===== src/rtl/game_ctrl.sv =====
// Game sequencer: idle / countdown / running / game-over FSM, tick divider,
// speed ramp, score and high score, and jump/duck command gating.
`timescale 1ns/1ps
module game_ctrl #(
  parameter int unsigned FRAME_DIV       = 550000,
  parameter int unsigned SPEED_INIT      = 100,
  parameter int unsigned SPEED_MAX       = 1000,
  parameter int unsigned SPEED_STEP      = 1,
  parameter int unsigned STEP_TICKS      = 60,
  parameter int unsigned COUNTDOWN_TICKS = 180,
  parameter int unsigned HOLD_TICKS      = 60
) (
  input  logic        clk,
  input  logic        rst,
  input  logic        start_btn,
  input  logic        jump_in,
  input  logic        duck_in,
  input  logic        collision,
  output logic [1:0]  state,
  output logic        runner_rst,
  output logic        game_tick,
  output logic        jump_cmd,
  output logic        duck_cmd,
  output logic [14:0] speed,
  output logic [15:0] score,
  output logic [15:0] hi_score
);

  localparam int unsigned DIV_W    = (FRAME_DIV > 2) ? $clog2(FRAME_DIV) : 1;
  localparam int unsigned PH_MAX   = (COUNTDOWN_TICKS > HOLD_TICKS) ? COUNTDOWN_TICKS : HOLD_TICKS;
  localparam int unsigned PH_W     = $clog2(PH_MAX + 1);
  localparam int unsigned STEP_W   = $clog2(STEP_TICKS + 1);
  localparam int unsigned HEADROOM = (SPEED_STEP >= SPEED_MAX) ? 0 : SPEED_MAX - SPEED_STEP;

  localparam logic [DIV_W-1:0]  DIV_LAST  = DIV_W'(FRAME_DIV - 1);
  localparam logic [PH_W-1:0]   PH_CD     = PH_W'(COUNTDOWN_TICKS);
  localparam logic [PH_W-1:0]   PH_HOLD   = PH_W'(HOLD_TICKS);
  localparam logic [PH_W-1:0]   PH_ONE    = PH_W'(1);
  localparam logic [STEP_W-1:0] STEP_LAST = STEP_W'(STEP_TICKS);
  localparam logic [14:0]       SPD_INIT  = 15'(SPEED_INIT);
  localparam logic [14:0]       SPD_MAX   = 15'(SPEED_MAX);
  localparam logic [14:0]       SPD_HEAD  = 15'(HEADROOM);
  localparam logic [14:0]       SPD_STEP  = 15'(SPEED_STEP);

  typedef enum logic [1:0] {
    IDLE      = 2'd0,
    COUNTDOWN = 2'd1,
    RUNNING   = 2'd2,
    GAMEOVER  = 2'd3
  } state_t;

  state_t cur_state, nxt_state;

  logic [DIV_W-1:0]  div_q, div_d;
  logic [PH_W-1:0]   phase_q, phase_d;
  logic [STEP_W-1:0] step_q, step_d, step_inc;
  logic [14:0]       speed_d;
  logic [15:0]       score_d, hi_d;
  logic              start_q, jump_q;
  logic              start_edge, jump_edge, t;
  logic              tick_d, jump_d, duck_d, runner_rst_d;

  assign state      = cur_state;
  assign t          = (div_q == DIV_LAST);
  assign start_edge = start_btn & ~start_q;
  assign jump_edge  = jump_in & ~jump_q;
  assign step_inc   = step_q + 1'b1;

  always_comb begin
    nxt_state = cur_state;
    div_d     = t ? '0 : div_q + 1'b1;
    phase_d   = phase_q;
    step_d    = step_q;
    speed_d   = speed;
    score_d   = score;
    hi_d      = hi_score;
    tick_d    = 1'b0;
    jump_d    = 1'b0;
    duck_d    = 1'b0;

    case (cur_state)
      IDLE: begin
        if (start_edge) begin
          nxt_state = COUNTDOWN;
          phase_d   = PH_CD;
          score_d   = '0;
          step_d    = '0;
          speed_d   = SPD_INIT;
          div_d     = '0;
        end
      end
      COUNTDOWN: begin
        if (t) begin
          phase_d = phase_q - 1'b1;
          if (phase_q == PH_ONE) nxt_state = RUNNING;
        end
      end
      RUNNING: begin
        // hi_score tracks the registered score, so it trails by one cycle
        if (score > hi_score) hi_d = score;
        if (collision) begin
          nxt_state = GAMEOVER;
          phase_d   = PH_HOLD;
        end else begin
          if (t) begin
            tick_d = 1'b1;
            if (score != '1) score_d = score + 16'd1;
            if (step_inc >= STEP_LAST) begin
              step_d  = '0;
              speed_d = (speed >= SPD_HEAD) ? SPD_MAX : speed + SPD_STEP;
            end else begin
              step_d = step_inc;
            end
          end
          jump_d = jump_edge;
          duck_d = duck_in & ~jump_edge;
        end
      end
      GAMEOVER: begin
        if (start_edge && phase_q == '0) begin
          nxt_state = COUNTDOWN;
          phase_d   = PH_CD;
          score_d   = '0;
          step_d    = '0;
          speed_d   = SPD_INIT;
          div_d     = '0;
        end else if (t && phase_q != '0) begin
          phase_d = phase_q - 1'b1;
        end
      end
      default: nxt_state = IDLE;
    endcase

    runner_rst_d = (nxt_state == IDLE) || (nxt_state == COUNTDOWN);
  end

  always_ff @(posedge clk) begin
    if (rst) begin
      cur_state  <= IDLE;
      div_q      <= '0;
      phase_q    <= '0;
      step_q     <= '0;
      speed      <= SPD_INIT;
      score      <= '0;
      hi_score   <= '0;
      start_q    <= 1'b0;
      jump_q     <= 1'b0;
      game_tick  <= 1'b0;
      jump_cmd   <= 1'b0;
      duck_cmd   <= 1'b0;
      runner_rst <= 1'b1;
    end else begin
      cur_state  <= nxt_state;
      div_q      <= div_d;
      phase_q    <= phase_d;
      step_q     <= step_d;
      speed      <= speed_d;
      score      <= score_d;
      hi_score   <= hi_d;
      start_q    <= start_btn;
      jump_q     <= jump_in;
      game_tick  <= tick_d;
      jump_cmd   <= jump_d;
      duck_cmd   <= duck_d;
      runner_rst <= runner_rst_d;
    end
  end

endmodule


===== config.mk =====
export PLATFORM = ihp-sg13g2
export DESIGN_NAME = game_ctrl
export DESIGN_NICKNAME = d
export VERILOG_FILES = /design/src/rtl/game_ctrl.sv
export SDC_FILE = /design/constraint.sdc
export NUM_CORES = 1
export LEC_CHECK = 0
export BUFFER_PORTS_ARGS = -buffer_cell sg13g2_buf_2
export CELL_PAD_IN_SITES_DETAIL_PLACEMENT = 0
export CELL_PAD_IN_SITES_GLOBAL_PLACEMENT = 1
export CORE_ASPECT_RATIO = 0.8
export CORE_MARGIN = 17
export CORE_UTILIZATION = 35
export CTS_CLUSTER_SIZE = 4
export DETAILED_ROUTE_END_ITERATION = 16
export GPL_TIMING_DRIVEN = 0
export PLACE_DENSITY = 0.64
export SLEW_MARGIN = 10
export SYNTH_ARGS = -nofsm -noshare
export SYNTH_HDL_FRONTEND = slang
export SYNTH_SLANG_ARGS = --single-unit

===== constraint.sdc =====
create_clock -name clk -period 3.55 [get_ports clk]
set_input_delay 0.1775 -clock clk [delete_from_list [all_inputs] [get_ports clk]]
set_output_delay 0.1775 -clock clk [all_outputs]
set_load 0.05 [all_outputs]

===== ihp-sg13g2_excerpts/config.mk =====
# Excerpt of ihp-sg13g2/config.mk
# The design's config.mk overrides what is set with ?=.
export DONT_USE_CELLS += \
sg13g2_lgcp_1 \
sg13g2_sighold \
sg13g2_slgcp_1 \
sg13g2_dfrbp_2
export CORE_MARGIN ?= 17.5
export PLACE_DENSITY ?= 0.65
export MIN_ROUTING_LAYER    ?= Metal2
export MAX_ROUTING_LAYER    ?= Metal5

===== ihp-sg13g2_excerpts/tech.lef =====
# Excerpt of ihp-sg13g2/lef/sg13g2_tech.lef
LAYER Metal2
  TYPE ROUTING ;
  DIRECTION VERTICAL ;
  PITCH 0.48 ;
  WIDTH 0.20 ;
END Metal2
LAYER Metal3
  TYPE ROUTING ;
  DIRECTION HORIZONTAL ;
  PITCH 0.42 ;
  WIDTH 0.20 ;
END Metal3
LAYER Metal4
  TYPE ROUTING ;
  DIRECTION VERTICAL ;
  PITCH 0.48 ;
  WIDTH 0.20 ;
END Metal4
LAYER Metal5
  TYPE ROUTING ;
  DIRECTION HORIZONTAL ;
  PITCH 0.42 ;
  WIDTH 0.20 ;
END Metal5
# Excerpt of ihp-sg13g2/lef/sg13g2_stdcell.lef
SITE CoreSite
  CLASS CORE ;
  SIZE 0.48 BY 3.78 ;
END CoreSite

===== ihp-sg13g2_excerpts/setRC.tcl =====
# Excerpt of ihp-sg13g2/setRC.tcl
# Resistance in kohm and capacitance in pF, per um of wire. Final timing uses extracted values instead.
set_layer_rc -layer Metal2 -resistance 2.53519E-03 -capacitance 1.69121E-04
set_layer_rc -layer Metal3 -resistance 1.54329E-03 -capacitance 1.82832E-04
set_layer_rc -layer Metal4 -resistance 6.31424E-04 -capacitance 1.66454E-04
set_layer_rc -layer Metal5 -resistance 6.84051E-04 -capacitance 8.57431E-05
set_wire_rc -signal -resistance 2.07259E-03 -capacitance 1.73072E-04
set_wire_rc -clock -resistance 2.48603E-03 -capacitance 1.44812E-04

===== ihp-sg13g2_excerpts/cells.lib =====
/* Parts of the Liberty data used for synthesis and timing (excerpt, values as in the source).
   Cells: for some kinds of gate, the type with the most total area after synthesis (run 1). Some
   cells of the worst setup path after synthesis (run 1) are included. Delay tables are given for
   some arcs of that path. The other tables are samples, cut to their first index points. Other
   cells, attributes and tables are omitted. */
/* ihp-sg13g2/lib/sg13g2_stdcell_typ_1p20V_25C.lib */
library (sg13g2_stdcell_typ_1p20V_25C) {
  delay_model : table_lookup;
  capacitive_load_unit (1,pf);
  leakage_power_unit : "1pW";
  time_unit : "1ns";
  voltage_unit : "1V";
  nom_temperature : 25;
  nom_voltage : 1.2;
  operating_conditions (sg13g2_stdcell_typ_1p20V_25C) {
    process : 1;
    temperature : 25;
    voltage : 1.2;
  }
  lu_table_template (TIMING_DELAY_7x7ds1) {
    variable_1 : input_net_transition;
    variable_2 : total_output_net_capacitance;
  }
  power_lut_template (passive_POWER_7x1ds1) {
    variable_1 : input_transition_time;
  }
  cell (sg13g2_a21oi_1) {
    area : 9.072;
    cell_leakage_power : 114.477;
    pin (Y) {
      direction : "output";
      function : "!((A1*A2)+B1)";
      max_capacitance : 0.3;
    }
    pin (A1) {
      direction : "input";
      capacitance : 0.00301392;
    }
    pin (A2) {
      direction : "input";
      capacitance : 0.00304949;
    }
    pin (B1) {
      direction : "input";
      capacitance : 0.00287829;
    }
  }
  cell (sg13g2_and2_1) {
    area : 9.072;
    pin (X) {
      direction : "output";
      function : "(A*B)";
      max_capacitance : 0.3;
      timing () {
        related_pin : "B";
        timing_sense : positive_unate;
        timing_type : combinational;
        cell_rise (TIMING_DELAY_7x7ds1) {
          index_1 ("0.0186, 0.0966, 0.174, 0.3294, 0.6408, 1.263, 2.5074");
          index_2 ("0.001, 0.0234, 0.039, 0.0648, 0.108, 0.18, 0.3");
          values ( \
            "0.0708644, 0.139707, 0.183297, 0.254913, 0.374553, 0.573992, 0.906072", \
            "0.101782, 0.171414, 0.21506, 0.286705, 0.406499, 0.60576, 0.938076", \
            "0.12286, 0.19369, 0.237393, 0.309169, 0.428788, 0.628273, 0.960245", \
            "0.153264, 0.226618, 0.270243, 0.341977, 0.461873, 0.661303, 0.993491", \
            "0.194895, 0.275986, 0.319144, 0.390797, 0.510158, 0.709518, 1.04161", \
            "0.249501, 0.343695, 0.388548, 0.460117, 0.57928, 0.778562, 1.11102", \
            "0.321032, 0.436225, 0.485923, 0.559083, 0.679413, 0.879465, 1.2122" \
          );
        }
      }
    }
    pin (A) {
      direction : "input";
      capacitance : 0.00254256;
    }
    pin (B) {
      direction : "input";
      capacitance : 0.00253612;
    }
  }
  cell (sg13g2_buf_4) {
    area : 14.5152;
    pin (X) {
      direction : "output";
      function : "A";
      max_capacitance : 1.2;
      timing () {
        related_pin : "A";
        timing_sense : positive_unate;
        timing_type : combinational;
        cell_rise (TIMING_DELAY_7x7ds1) {
          index_1 ("0.0186, 0.0966, 0.174, 0.3294, 0.6408, 1.263, 2.5074");
          index_2 ("0.001, 0.0936, 0.156, 0.2592, 0.432, 0.72, 1.2");
          values ( \
            "0.0708627, 0.146472, 0.190494, 0.262318, 0.382614, 0.582578, 0.915767", \
            "0.112562, 0.189354, 0.233147, 0.305124, 0.425221, 0.625319, 0.958699", \
            "0.142069, 0.221334, 0.264958, 0.336668, 0.456993, 0.657009, 0.989728", \
            "0.186016, 0.270647, 0.313167, 0.384914, 0.504516, 0.704125, 1.03711", \
            "0.250398, 0.343617, 0.387176, 0.458528, 0.576566, 0.774763, 1.10751", \
            "0.343592, 0.452729, 0.497676, 0.567669, 0.685707, 0.882699, 1.21466", \
            "0.476174, 0.609273, 0.659483, 0.731131, 0.84833, 1.04444, 1.3752" \
          );
        }
      }
    }
    pin (A) {
      direction : "input";
      capacitance : 0.00370215;
    }
  }
  cell (sg13g2_dfrbpq_1) {
    area : 48.9888;
    cell_leakage_power : 510.516;
    pin (Q) {
      direction : "output";
      function : "IQ";
      max_capacitance : 0.3;
    }
    pin (CLK) {
      direction : "input";
      capacitance : 0.00276968;
      internal_power () {
        rise_power (passive_POWER_7x1ds1) {
          index_1 ("0.0186, 0.0966");
          values ( \
            "0.0110468, 0.0106605" \
          );
        }
      }
    }
    pin (D) {
      direction : "input";
      capacitance : 0.00141962;
    }
    pin (RESET_B) {
      direction : "input";
      capacitance : 0.00508666;
    }
    ff (IQ,IQN) {
      clear : "RESET_B'";
      clocked_on : "CLK";
      next_state : "D";
    }
  }
  cell (sg13g2_nor2_1) {
    area : 7.2576;
    cell_leakage_power : 82.9235;
    pin (Y) {
      direction : "output";
      function : "!(A+B)";
      max_capacitance : 0.3;
    }
    pin (A) {
      direction : "input";
      capacitance : 0.00304068;
    }
    pin (B) {
      direction : "input";
      capacitance : 0.00291906;
    }
  }
  cell (sg13g2_nor4_1) {
    area : 10.8864;
    pin (Y) {
      direction : "output";
      function : "!(A+B+C+D)";
      max_capacitance : 0.3;
      timing () {
        related_pin : "D";
        timing_sense : negative_unate;
        timing_type : combinational;
        cell_rise (TIMING_DELAY_7x7ds1) {
          index_1 ("0.0186, 0.0966, 0.174, 0.3294, 0.6408, 1.263, 2.5074");
          index_2 ("0.001, 0.0234, 0.039, 0.0648, 0.108, 0.18, 0.3");
          values ( \
            "0.0712824, 0.340684, 0.524092, 0.827121, 1.33399, 2.17858, 3.58569", \
            "0.0957404, 0.36616, 0.550425, 0.854404, 1.36177, 2.2068, 3.61504", \
            "0.114737, 0.393262, 0.577371, 0.881373, 1.38924, 2.23396, 3.64324", \
            "0.142229, 0.450934, 0.636209, 0.939482, 1.44672, 2.29249, 3.70033", \
            "0.181979, 0.553765, 0.752806, 1.06226, 1.56895, 2.41377, 3.82111", \
            "0.239627, 0.705366, 0.941185, 1.28362, 1.81035, 2.65385, 4.05714", \
            "0.326447, 0.919395, 1.21411, 1.62979, 2.23262, 3.13332, 4.55137" \
          );
        }
      }
    }
    pin (A) {
      direction : "input";
      capacitance : 0.00298675;
    }
    pin (B) {
      direction : "input";
      capacitance : 0.003003;
    }
    pin (C) {
      direction : "input";
      capacitance : 0.00297233;
    }
    pin (D) {
      direction : "input";
      capacitance : 0.00283259;
    }
  }
  cell (sg13g2_o21ai_1) {
    area : 9.072;
    cell_leakage_power : 126.64;
    pin (Y) {
      direction : "output";
      function : "!((A1+A2)*B1)";
      max_capacitance : 0.3;
    }
    pin (A1) {
      direction : "input";
      capacitance : 0.00337155;
    }
    pin (A2) {
      direction : "input";
      capacitance : 0.0033406;
    }
    pin (B1) {
      direction : "input";
      capacitance : 0.00320963;
    }
  }
}

# Word level (Yosys, flattened, before mapping)
# Index checks and enable logic that the tools add are counted.
# classes
n_addsub	5
magnitude_cmp	3
n_eq_ne	16
muxes	36
bitwise	7
reduce_logical	14
# op_table
cell	count
15-bit two-way mux	6
16-bit two-way mux	5
20-bit two-way mux	3
16-bit case mux with 3 select lines	1
15-bit case mux with 3 select lines	1
8-bit two-way mux	5
20-bit case mux with 2 select lines	1
8-bit case mux with 4 select lines	1
6-bit two-way mux	5
20-bit by 1-bit adder with 20-bit output (second input constant)	1
20-bit equality test (second input constant)	1
6-bit case mux with 3 select lines	1
16-bit by 1-bit adder with 16-bit output (second input constant)	1
16-bit > comparator	1
16-bit inequality test (second input constant)	1
2-bit inequality test (second input constant)	8
15-bit by 1-bit adder with 15-bit output (second input constant)	1
15-bit by 10-bit greater-or-equal comparator with 1-bit output (second input constant)	1
6-bit AND reduction	2
2-bit two-way mux	5
8-bit by 1-bit equality test with 1-bit output (second input constant)	1
8-bit zero test	1
2-bit case mux with 4 select lines	1
8-bit nonzero test	1
other kinds (17)	26
# word_totals
regBits	89
inputBits	6
out_inout_bits	53
wordCells	94

# Depth between registers and ports, before layout
# Gate-level depths: netlist (run 1).
# logic_depth
ltp_word	7
depth_mapped	10
mapped_depth_nobuf	7

# Worst setup path after synthesis (run 1)
# OpenSTA, ideal clock, no wires.
# synth_path
path_kind	reg2reg
startpoint	register score[4]
endpoint	register hi_score[14]
t_arrival_ns	1.571
required_time_ns	3.428
slack_ns	1.857
stages_incl_launch_ff	11
path_buffers	3
cell_sequence	dfrbpq_1 > buf_2 > xnor2_1 > nand3b_1 > nor4_1 > and2_1 > a221oi_1 > a221oi_1 > buf_2 > buf_4 > mux2_1
# synth_between
elab_chain_len	2
# synth_lines
element	line	text
start, declared	25	output logic [15:0] score,
start signal, assigned	158	score <= score_d;
16-bit > comparator	100	if (score > hi_score) hi_d = score;
2-bit AND reduction (no source line)	-	
end signal, assigned	159	hi_score <= hi_d;
end, declared	26	output logic [15:0] hi_score
# Every way passes these cells.
# A chain may end at the register's enable or synchronous reset.

# Worst setup path in the final report (run 1)
# Same ends and word-level chain as after synthesis.

# Cells and area after synthesis (run 1), for the excerpt's cell types
# synth_cells_by_type
cell	count	area_um2
dfrbpq_1	84	4115.1
a21oi_1	49	444.5
nor2_1	59	428.2
o21ai_1	46	417.3
and2_1	12	108.9
nor4_1	10	108.9
buf_4	1	14.5
types not in the excerpt (29)	336	3456.3
total	597	9093.6

# Worst setup path after synthesis (run 1), arc by arc
# OpenSTA, ideal clock, no wires.
# synth_path_start
path_kind	reg2reg
launch_clock_arrival_ns	0.0000
# synth_path_arcs
cell	arc	edges	input_slew_ns	fanout	load_pF	cell_delay_ns
dfrbpq_1	CLK -> Q	rise -> rise	0.0000	2	0.0527	0.2938
buf_2	A -> X	rise -> rise	0.2204	8	0.0245	0.1662
xnor2_1	A -> Y	rise -> rise	0.0666	1	0.0031	0.0985
nand3b_1	C -> Y	rise -> fall	0.0939	1	0.0027	0.0953
nor4_1	D -> Y	fall -> rise	0.0557	2	0.0057	0.1397
and2_1	B -> X	rise -> rise	0.1607	1	0.0030	0.1257
a221oi_1	A2 -> Y	rise -> fall	0.0301	1	0.0029	0.0688
a221oi_1	B1 -> Y	fall -> rise	0.0725	1	0.0027	0.1289
buf_2	A -> X	rise -> rise	0.1034	7	0.0344	0.1477
buf_4	A -> X	rise -> rise	0.0815	10	0.0510	0.1458
mux2_1	S -> X	rise -> fall	0.0681	1	0.0014	0.1610
# synth_capture
t_arrival_ns	1.5715
required_time_ns	3.4282
slack_ns	1.8567

==> parameters.txt, run 1 <==
Parameter                              Value

Synth
  Mean Syn Cell Area    15.2 um2
  Leading post-synthesis cells by cell area    sg13g2_dfrbpq_1 (45%), sg13g2_a21oi_1 (4.9%), sg13g2_nor2_1 (4.7%)
  Number of different library cells in the post-synthesis netlist    36
  Yosys synthesis warning count    1
  Top cell types by occurrence after synthesis    sg13g2_dfrbpq_1 (84), sg13g2_nor2_1 (59), sg13g2_a21oi_1 (49)
  Number of standard cells after synthesis    597
  Area of the mapped netlist    9090 um2
  Post-synthesis sequential element count    84
  Cell type contributing the most total cell area after synthesis    sg13g2_dfrbpq_1
  Dominant synthesized flop cell    sg13g2_dfrbpq_1
  Fraction of the yosys area taken by sequential cells    45.3%
  Cell with the most instances after synthesis    sg13g2_dfrbpq_1
  Share of the synthesized area in the top cell type    45.3%

Pwr
  Pleak    0.918 uW
  Logic pwr share    3.6%
  Share of power burned in registers    54.1%
  Power density relative to cell area    214 nW/um2
  Peak VDD IR    5.26 mV
  Clk pwr share    42.3%
  Total internal power    1990 uW
  Fraction of power spent switching nets    16.5%
  Switching power    393 uW

Floorplanning
  Horiz. Die Dim    214 um
  Ports    59
  Core area    25100 um2
  Y dimension of the die    178 um
  Initial standard-cell utilization of the core    36.2%
  Number of well taps    0
  Number of cell rows    37
  Die outline area    38200 um2

CTS
  Library cell used as clock root buffer    sg13g2_buf_8
  Bufs on Longest Clock Path    2
  Depth of the CTS H-tree    4
  Num Clock Sinks    84
  Number of buffers created by CTS    17
  Setup bufs post-CTS    0
  Post-CTS clock slew at the launch and capture registers of the worst setup and hold paths    0.03 ns
  Insertion delay of the later-clocked pin in the worst-skew pair    0.30 ns
  Count of instances resized after the clock tree is built    0
  TritonCTS clock tree    built
  Hold bufs inserted after CTS    0

Run status
  Outcome    complete, but fails checks
  Violated checks    fanout limit

Detailed routing
  Routed length per instance    25.0 um
  Metal2 layer wirelength in the final routing    9840 um
  Post-detailed-routing wire length    19600 um
  Top layer used by detailed routing    Metal4
  TritonRoute pass-1 iters    4
  Detailed Route Iter0 Violations    206
  Routed length on Metal4    275 um
  Number of vias after detailed routing    4413
  Post-detailed-route DRC marker count    0
  Via density per instance    5.62
  Wire length on Metal3    9480 um
  Final ANT Viol Nets    0

Critical path
  Reg-to-reg critical path startpoint    score[4]
  Last element of the critical path    hi_score[14]
  Cell Chain, Critical Path    buf_2 -> xnor2_1 -> nand3b_1 -> nor4_1 -> and2_1 -> a221oi_1 -> a221oi_1 -> buf_2 -> buf_4 -> buf_1 -> mux2_1
  Category of cells accounting for the largest share of critical-path delay    buffers and inverters
  Worst setup path start    score[4]
  Type of element launching the critical path    register
  Worst setup path class    reg2reg
  Endpoint class of the critical path    register
  Biggest fanout along the worst timing path    8
  Slowest stage cell, crit path    sg13g2_nor4_1
  CP bufs+invs    4
  Largest stage delay, worst path    0.26 ns
  Arrival time of data at the critical path endpoint    2.35 ns
  Data required time at the worst endpoint    3.73 ns
  Worst-case register-to-register setup slack    1.38 ns
  Critical Path Stages    11
  Worst Reg-to-Reg Cells    11
  FF-to-FF End    hi_score[14]

GRT
  Wire length of the first global-routing pass    30600 um
  Total congestion overflow    0
  Initial antenna violation count    0
  Largest net degree at the start of global routing    17
  Global Route Usage Sum    7.08%
  Number of global-route vias before repair    4568

Layout
  Number of filler cells placed in the layout    1577
  Share of post-route cells with drive strength above 1    13.0%
  Antenna Diode Count    0
  Final net count    781
  P&R area growth vs syn    22.7%
  Final instance area    11200 um2
  Number of standard cells in the final layout excluding fillers    785

Placement
  Half-perimeter wire length after placement    15300 um
  Port Buffer Count    53
  Total cell area at the placement stage    10300 um2
  Placed Cells    756
  Final weighted congestion of routability-driven global placement    0.475
  Setup Slack @ Placement    1.34 ns

Timing
  Pins over their fanout limit    1
  Max-slew violations    0
  Setup-violating endpoint count in the final report    0
  Worst hold slack after final layout    0.0311 ns
  Skew final    0.00658 ns
  Minimum setup slack in the final design    1.38 ns
  Minimum clock period    2.17 ns
  Worst-margin pin slew    0.337 ns
  Hold violation total from the final report    0
  Setup repair after global routing missed its margin    false
  Post-route clock period utilization    61.2%
  Highest clock rate    0.460 GHz
  Max-slew headroom at the worst pin    86.6%
  Accumulated negative setup slack    0 ns

Min path
  Hold crit path type    in2reg

Flow run
  # Max-Cap Violations    0
-- logic make-up (layout without fill, tap and decap cells) --
logic type,after synthesis,in the layout,share of synthesized area [%]
AND/OR/NAND/NOR,280,280,28.3
AO/OA/AOI/OAI,111,111,11.7
flip-flops,84,84,45.3
buffers and inverters,71,172,6.15
XOR/XNOR,33,33,5.27
multiplexers,16,16,3.19
other,2,89,0.160
-- stage by stage --
stage	power, uW	util (%)
floorplan	1360	-
global placement	1380	40.6
detailed placement	1390	41.2
CTS	2400	44.4
global route	2460	44.4
finish	2390	44.4
-- cell usage in the layout (no fill, tap or decap), drive strengths merged, types with 12 or more instances in the layout --
cell type | synthesis | layout
and2 | 12 | 12
nand4 | 16 | 16
nand2 | 39 | 39
a21oi | 50 | 50
nor4 | 12 | 12
xor2 | 22 | 22
inv | 24 | 36
mux2 | 16 | 16
nand2b | 23 | 23
nor2b | 45 | 45
tiehi | 1 | 84
nand3 | 15 | 15
nor3 | 23 | 23
nor2 | 64 | 64
o21ai | 46 | 46
dfrbpq | 84 | 84
buf | 47 | 136
-- area by class of cell --
cell class | instances | area [um2] | area share (%)
buffer | 47 | 428 | 3.84
clock buffer | 17 | 749 | 6.72
clock inverter | 12 | 65.3 | 0.585
inverter | 24 | 131 | 1.17
multi-input combinational | 440 | 4410 | 39.5
sequential | 84 | 4120 | 36.9
tie | 89 | 646 | 5.79
timing repair buffer | 72 | 619 | 5.54
-- how the worst min path moves through the flow --
stage,from,endpoint,slack [ns],depth (start not counted)
floorplan,collision,duck_cmd,0.24,1
global placement,step_q[2],step_q[2],0.30,2
detailed placement,speed[9],speed[9],0.30,2
CTS,duck_in,duck_cmd,0.02,3
global route,duck_in,duck_cmd,0.02,3
finish,duck_in,duck_cmd,0.03,3
-- flip-flops by register name (all words and copies together) (netlist names) --
| register | cells |
|---|---|
| start_q | 1 |
| state | 2 |
| speed | 10 |
| jump_cmd | 1 |
| phase_q | 8 |
| game_tick | 1 |
| runner_rst | 1 |
| duck_cmd | 1 |
| hi_score | 16 |
| score | 16 |
| step_q | 6 |
| div_q | 20 |
| jump_q | 1 |
-- power by group through the flow --
stage	clock, uW	combinational [uW]	sequential (uW)
2_1_floorplan	0	57.6	1300
3_3_place_gp	0	80.5	1300
3_5_place_dp	0	85.5	1300
4_1_cts	1030	85.8	1290
5_1_grt	1070	98.1	1290
6_report	1010	86.8	1290
-- tightest hold or removal path, cell delays in order --
cell	delay, ns
sg13g2_buf_2	0.06
sg13g2_nand2_1	0.03
sg13g2_nor4_1	0.03
-- metal layers --
layer	global-route usage, %	vias up
Metal5	0	-
Metal4	0	0
Metal3	12.7	61
Metal2	15.9	1983
Metal1	-	2369
Note: power is estimated with default switching activity, not from simulation.
==> inputs of run 2 (changes only) <==
clock period = 2.05 ns   (was 3.55 ns; I/O delays follow)
==> parameters.txt, run 2 (synthesis results as in run 1) <==
Parameter                              Value

Min path
  Worst hold path stage count    3 (unchanged)
  Hold crit path type    in2reg (unchanged)
  Hold EP    game_tick (was duck_cmd)
  Worst hold start    rst (was duck_in)

Critical path
  Category of cells accounting for the largest share of critical-path delay    simple AND/OR/NAND/NOR gates (was buffers and inverters)
  Worst Reg-to-Reg Cells    11 (unchanged)
  FF-to-FF End    score[3] (was hi_score[14])
  Reg-to-reg critical path startpoint    score[0] (was score[4])
  CP bufs+invs    4 (unchanged)
  Worst setup path class    reg2reg (unchanged)
  Type of element launching the critical path    register (unchanged)
  Worst-case register-to-register setup slack    0.19 ns (was 1.38 ns)
  Arrival time of data at the critical path endpoint    2.02 ns (was 2.35 ns)
  Endpoint class of the critical path    register (unchanged)
  Slowest stage cell, crit path    sg13g2_nand4_1 (was sg13g2_nor4_1)
  Cell Chain, Critical Path    buf_2 -> buf_1 -> nand4_1 -> nor3_2 -> nand3_1 -> buf_1 -> and2_1 -> buf_2 -> a21oi_1 -> o21ai_1 -> a21oi_1 (was buf_2 -> xnor2_1 -> nand3b_1 -> nor4_1 -> and2_1 -> a221oi_1 -> a221oi_1 -> buf_2 -> buf_4 -> buf_1 -> mux2_1)
  Largest stage delay, worst path    0.25 ns (was 0.26 ns)
  Biggest fanout along the worst timing path    8 (unchanged)
  Data required time at the worst endpoint    2.21 ns (was 3.73 ns)

Detailed routing
  Final ANT Viol Nets    0 (unchanged)
  Number of vias after detailed routing    4508 (was 4413)
  Post-detailed-route DRC marker count    0 (unchanged)
  TritonRoute pass-1 iters    4 (unchanged)
  Post-detailed-routing wire length    19800 um (was 19600 um)
  Routed length per instance    24.6 um (was 25.0 um)
  Detailed Route Iter0 Violations    203 (was 206)
  Via density per instance    5.60 (was 5.62)

Flow run
  # Max-Cap Violations    0 (unchanged)

Layout
  Largest registers ranked by flip-flop count    div_q x20, hi_score x16, score x16 (unchanged)
  Register with the highest flop count    div_q (unchanged)
  Final instance area    11400 um2 (was 11200 um2)
  Antenna Diode Count    0 (unchanged)
  Share of post-route cells with drive strength above 1    13.5% (was 13.0%)
  Sequential cell area in the final layout    4120 um2 (unchanged)
  Final net count    801 (was 781)
  Total area of multi-input combinational cells    4420 um2 (was 4410 um2)
  Largest register FFs    20 (unchanged)
  Number of filler cells placed in the layout    1561 (was 1577)
  P&R area growth vs syn    25.2% (was 22.7%)
  Commonest cells after routing, fill and taps aside    sg13g2_dfrbpq_1 (84), sg13g2_tiehi (84), sg13g2_buf_2 (73) (was sg13g2_dfrbpq_1 (84), sg13g2_tiehi (84), sg13g2_buf_2 (70))
  Number of standard cells in the final layout excluding fillers    805 (was 785)

Pwr
  Overall Power    4130 uW (was 2390 uW)
  Peak VDD IR    7.83 mV (was 5.26 mV)
  Pleak    0.908 uW (was 0.918 uW)
  Power density relative to cell area    363 nW/um2 (was 214 nW/um2)

CTS
  Post-CTS clock slew at the launch and capture registers of the worst setup and hold paths    0.03 ns (about the same)
  Number of buffers created by CTS    17 (unchanged)
  Insertion delay of the later-clocked pin in the worst-skew pair    0.30 ns (about the same)
  Bufs on Longest Clock Path    2 (unchanged)
  Depth of the CTS H-tree    4 (unchanged)
  Library cell used as clock root buffer    sg13g2_buf_8 (unchanged)
  Num Clock Sinks    84 (unchanged)
  TritonCTS clock tree    built (unchanged)

Timing
  Highest clock rate    0.538 GHz (was 0.460 GHz)
  Skew final    0.00678 ns (was 0.00658 ns)
  Hold violation total from the final report    0 (unchanged)
  Minimum clock period    1.86 ns (was 2.17 ns)
  Pins over their fanout limit    1 (unchanged)
  Post-route clock period utilization    90.6% (was 61.2%)
  Max-slew violations    0 (unchanged)
  Worst-margin pin slew    0.300 ns (was 0.337 ns)
  Max-slew headroom at the worst pin    88.1% (was 86.6%)
  Setup-violating endpoint count in the final report    0 (unchanged)
  Setup repair after global routing missed its margin    false (unchanged)
  Worst hold slack after final layout    0.101 ns (was 0.0311 ns)

Floorplanning
  Die outline area    38200 um2 (unchanged)
  Initial standard-cell utilization of the core    36.2% (unchanged)
  Ports    59 (unchanged)
  Number of well taps    0 (unchanged)
  Y dimension of the die    178 um (unchanged)
  Core area    25100 um2 (unchanged)
  Number of cell rows    37 (unchanged)
  Horiz. Die Dim    214 um (unchanged)

GRT
  Initial antenna violation count    0 (unchanged)
  Number of global-route vias before repair    4602 (was 4568)
  Total congestion overflow    0 (unchanged)
  Wire length of the first global-routing pass    30800 um (was 30600 um)
  Largest net degree at the start of global routing    17 (unchanged)
  Global Route Usage Sum    7.11% (was 7.08%)

Placement
  Placed Cells    756 (unchanged)
  Port Buffer Count    53 (unchanged)
  Half-perimeter wire length after placement    15300 um (unchanged)
  Final weighted congestion of routability-driven global placement    0.475 (unchanged)
  Total cell area at the placement stage    10300 um2 (unchanged)

Run status
  Outcome    complete, but fails checks (unchanged)
  Violated checks    fanout limit (unchanged)
[run 2: cell types whose count changed in the layout (fill, tap and decap cells not counted)]
cell	delta
sg13g2_buf_2	+3
sg13g2_nor4_1	-1
sg13g2_dlygate4sd3_1	+5
sg13g2_buf_1	+9
sg13g2_buf_4	+3
sg13g2_nor4_2	+1
[run 2: final cells by class]
class                           instances  share of cell area, %
Sequential cell                        84                   36.1
Tie cell                               89                   5.67
Clock buffer                           17                   6.58
Timing Repair Buffer                   92                   7.30
Multi-Input combinational cell        440                   38.8
Clock inverter                         12                  0.574
Inverter                               24                   1.15
Buffer                                 47                   3.81
[run 2: worst min-delay path: cells and delay by family]
family	cells	cell delay (ns)
and+or+nand+nor	2	0.18
buffers and inverters	1	0.07
[run 2: through the flow]
stage,TNS [ns],setup slack (ns),utilization [%]
2_1_floorplan,0,0.357,-
3_3_place_gp,0,0.121,40.6
3_5_place_dp,-1.29,-0.157,41.2
4_1_cts,0,0.0198,44.9
5_1_grt,0,0.00898,45.4
6_report,0,0.192,45.4
[run 2: how the worst max path moves through the flow]
stage                  start            to  slack [ns]  depth (start not counted)
floorplan           score[4]  hi_score[14]        0.36                         10
global placement    score[4]  hi_score[12]        0.12                         10
detailed placement  score[4]  hi_score[14]       -0.16                         11
CTS                 score[4]  hi_score[14]        0.02                         11
global route        div_q[0]     score[12]       0.009                         12
finish              score[0]      score[3]        0.19                         11
[run 2: routing by layer]
metal | wire length, um | share of wire, % | global-route usage, %
Metal4 | 325 | 1.6 | 0
Metal3 | 9510 | 48 | 12.7
Metal2 | 9930 | 50 | 16.0
Metal5 | 17 | 0.086 | 0
[run 2: timing repair]
action | CTS | global route
endpoints found under the hold margin | 4 | 0
pin swaps | 1 | 3
gates resized for setup | 2 | 3
setup buffers | 2 | 13
setup endpoints to repair | 18 | 24
hold buffers | 5 | 0
[run 2: power breakdown]
| group | internal, uW | switching (uW) |
|---|---|---|
| Sequential | 2220 | 9.06 |
| Clock | 1180 | 559 |
| Combinational | 44.5 | 110 |
==> inputs of run 3 (changes only) <==
CTS_BUF_LIST = sg13g2_buf_4   (was not set)
==> parameters.txt, run 3 (synthesis results as in run 1) <==
Parameter                              Value

Layout
  Register with the highest flop count    div_q (unchanged)
  P&R area growth vs syn    19.3% (was 25.2%)
  Share of post-route cells with drive strength above 1    13.4% (was 13.5%)
  Largest registers ranked by flip-flop count    div_q x20, hi_score x16, score x16 (unchanged)
  Final net count    797 (was 801)
  Final instance area    10900 um2 (was 11400 um2)
  Largest register FFs    20 (unchanged)
  Antenna Diode Count    0 (unchanged)
  Commonest cells after routing, fill and taps aside    sg13g2_dfrbpq_1 (84), sg13g2_tiehi (84), sg13g2_buf_2 (71) (was sg13g2_dfrbpq_1 (84), sg13g2_tiehi (84), sg13g2_buf_2 (73))

Pwr
  Pleak    0.923 uW (was 0.908 uW)
  Peak VDD IR    2.93 mV (was 7.83 mV)
  Power density relative to cell area    286 nW/um2 (was 363 nW/um2)

Detailed routing
  TritonRoute pass-1 iters    4 (unchanged)
  Detailed Route Iter0 Violations    195 (was 203)
  Number of vias after detailed routing    4458 (was 4508)
  Post-detailed-route DRC marker count    0 (unchanged)
  Via density per instance    5.57 (was 5.60)
  Routed length per instance    24.5 um (was 24.6 um)
  Post-detailed-routing wire length    19600 um (was 19800 um)
  Final ANT Viol Nets    0 (unchanged)

Critical path
  Slowest stage cell, crit path    sg13g2_dfrbpq_1 (was sg13g2_nand4_1)
  Endpoint class of the critical path    register (unchanged)
  Data required time at the worst endpoint    2.23 ns (was 2.21 ns)
  Most prevalent standard cell on the critical path    sg13g2_buf_4
  Type of element launching the critical path    register (unchanged)
  Arrival time of data at the critical path endpoint    2.04 ns (was 2.02 ns)
  Category of cells accounting for the largest share of critical-path delay    buffers and inverters (was simple AND/OR/NAND/NOR gates)
  Largest stage delay, worst path    0.19 ns (was 0.25 ns)
  Biggest fanout along the worst timing path    8 (unchanged)
  CP bufs+invs    4 (unchanged)
  Cell Chain, Critical Path    buf_2 -> xnor2_1 -> nand3b_1 -> nor4_2 -> and2_1 -> a221oi_1 -> a221oi_1 -> buf_4 -> buf_4 -> buf_4 -> mux2_1 (was buf_2 -> buf_1 -> nand4_1 -> nor3_2 -> nand3_1 -> buf_1 -> and2_1 -> buf_2 -> a21oi_1 -> o21ai_1 -> a21oi_1)
  Worst setup path class    reg2reg (unchanged)

Run status
  Violated checks    fanout limit (unchanged)
  Outcome    complete, but fails checks (unchanged)

CTS
  Insertion delay of the later-clocked pin in the worst-skew pair    0.30 ns (about the same)
  Number of buffers created by CTS    17 (unchanged)
  Library cell used as clock root buffer    sg13g2_buf_4 (was sg13g2_buf_8)
  TritonCTS clock tree    built (unchanged)
  Bufs on Longest Clock Path    2 (unchanged)
  Post-CTS clock slew at the launch and capture registers of the worst setup and hold paths    0.05 ns (was 0.03 ns)
  Depth of the CTS H-tree    4 (unchanged)
  Num Clock Sinks    84 (unchanged)

Placement
  Setup Slack @ Placement    -0.157 ns (unchanged)
  Half-perimeter wire length after placement    15300 um (unchanged)
  Port Buffer Count    53 (unchanged)
  Final weighted congestion of routability-driven global placement    0.475 (unchanged)
  Total cell area at the placement stage    10300 um2 (unchanged)

Timing
  Setup repair after global routing missed its margin    false (unchanged)
  Max-slew headroom at the worst pin    86.8% (was 88.1%)
  Highest clock rate    0.538 GHz (about the same)
  Pins over their fanout limit    1 (unchanged)
  Minimum clock period    1.86 ns (about the same)
  Hold violation total from the final report    0 (unchanged)
  Setup-violating endpoint count in the final report    0 (unchanged)
  Post-route clock period utilization    90.7% (was 90.6%)
  Worst hold slack after final layout    0.0983 ns (was 0.101 ns)
  Worst-margin pin slew    0.331 ns (was 0.300 ns)
  Minimum setup slack in the final design    0.191 ns (was 0.192 ns)
  Max-slew violations    0 (unchanged)
  Skew final    0.00658 ns (was 0.00678 ns)

GRT
  Total congestion overflow    0 (unchanged)
  Global Route Usage Sum    7.10% (was 7.11%)
  Wire length of the first global-routing pass    30600 um (was 30800 um)
  Initial antenna violation count    0 (unchanged)
  Number of global-route vias before repair    4557 (was 4602)
  Largest net degree at the start of global routing    17 (unchanged)

Floorplanning
  Die outline area    38200 um2 (unchanged)
  Number of cell rows    37 (unchanged)
  Horiz. Die Dim    214 um (unchanged)
  Ports    59 (unchanged)
  Core area    25100 um2 (unchanged)
  Number of well taps    0 (unchanged)
  Initial standard-cell utilization of the core    36.2% (unchanged)
  Y dimension of the die    178 um (unchanged)

Flow run
  # Max-Cap Violations    0 (unchanged)

Min path
  Hold crit path type    in2reg (unchanged)
run 3: worst reg2reg max path, stage by stage, from the launching register on:
cell and delay (ns):
sg13g2_dfrbpq_1 0.19, sg13g2_buf_2 0.13, sg13g2_xnor2_1 0.12, sg13g2_nand3b_1 0.12, sg13g2_nor4_2 0.17, sg13g2_and2_1 0.13, sg13g2_a221oi_1 0.11, sg13g2_a221oi_1 0.18
sg13g2_buf_4 0.16, sg13g2_buf_4 0.11, sg13g2_buf_4 0.14, sg13g2_mux2_1 0.18
run 3: final timing paths:
kind              slack (ns)  cells after the start           end      start
setup / recovery        0.19                     11  hi_score[14]   score[4]
hold / removal           0.1                      3     game_tick        rst
setup reg to reg        0.19                     11  hi_score[14]   score[4]
hold reg to reg         0.31                      2     step_q[2]  step_q[2]
run 3: where the power goes:
| group | internal (uW) | switching [uW] | total [uW] |
|---|---|---|---|
| Combinational | 44.5 | 110 | 155 |
| Sequential | 2210 | 9.05 | 2220 |
| Clock | 320 | 401 | 722 |
| Total | 2580 | 520 | 3100 |
run 3: metal layers:
layer	GRT usage (%)	part of all wire (%)	routed length (um)	up-vias
Metal5	0	0.14	27	-
Metal4	0	1.5	289	3
Metal3	12.8	49	9530	68
Metal2	15.9	50	9740	1991
Metal1	-	-	-	2396
run 3: final cells by class:
class	instances	area, um2
fillers	1613	14300
plain buffers	47	434
clock inverters	12	65.3
multi-input cells	440	4420
clock buffers	17	247
tie cells	89	646
repair buffers	88	798
flip-flops and latches	84	4120
inverters	24	131
run 3: metrics by stage:
stage / utilization [%] / std cells / TNS (ns) / total power [uW]
final: 43.2 / 801 / 0 / 3100
after global routing: 43.2 / 801 / 0 / 3230
after CTS: 42.9 / 792 / 0 / 3130
after detailed placement: 41.2 / 756 / -1.29 / 2400
after global placement: 40.6 / 737 / 0 / 2390
after floorplan: - / 684 / 0 / 2350
run 3: repair_timing:
action	in CTS	in global routing
hold endpoints to repair	4	0
resized for setup	2	3
setup buffers	2	9
pin swaps	1	3
hold buffers	5	0
setup endpoints to repair	18	24
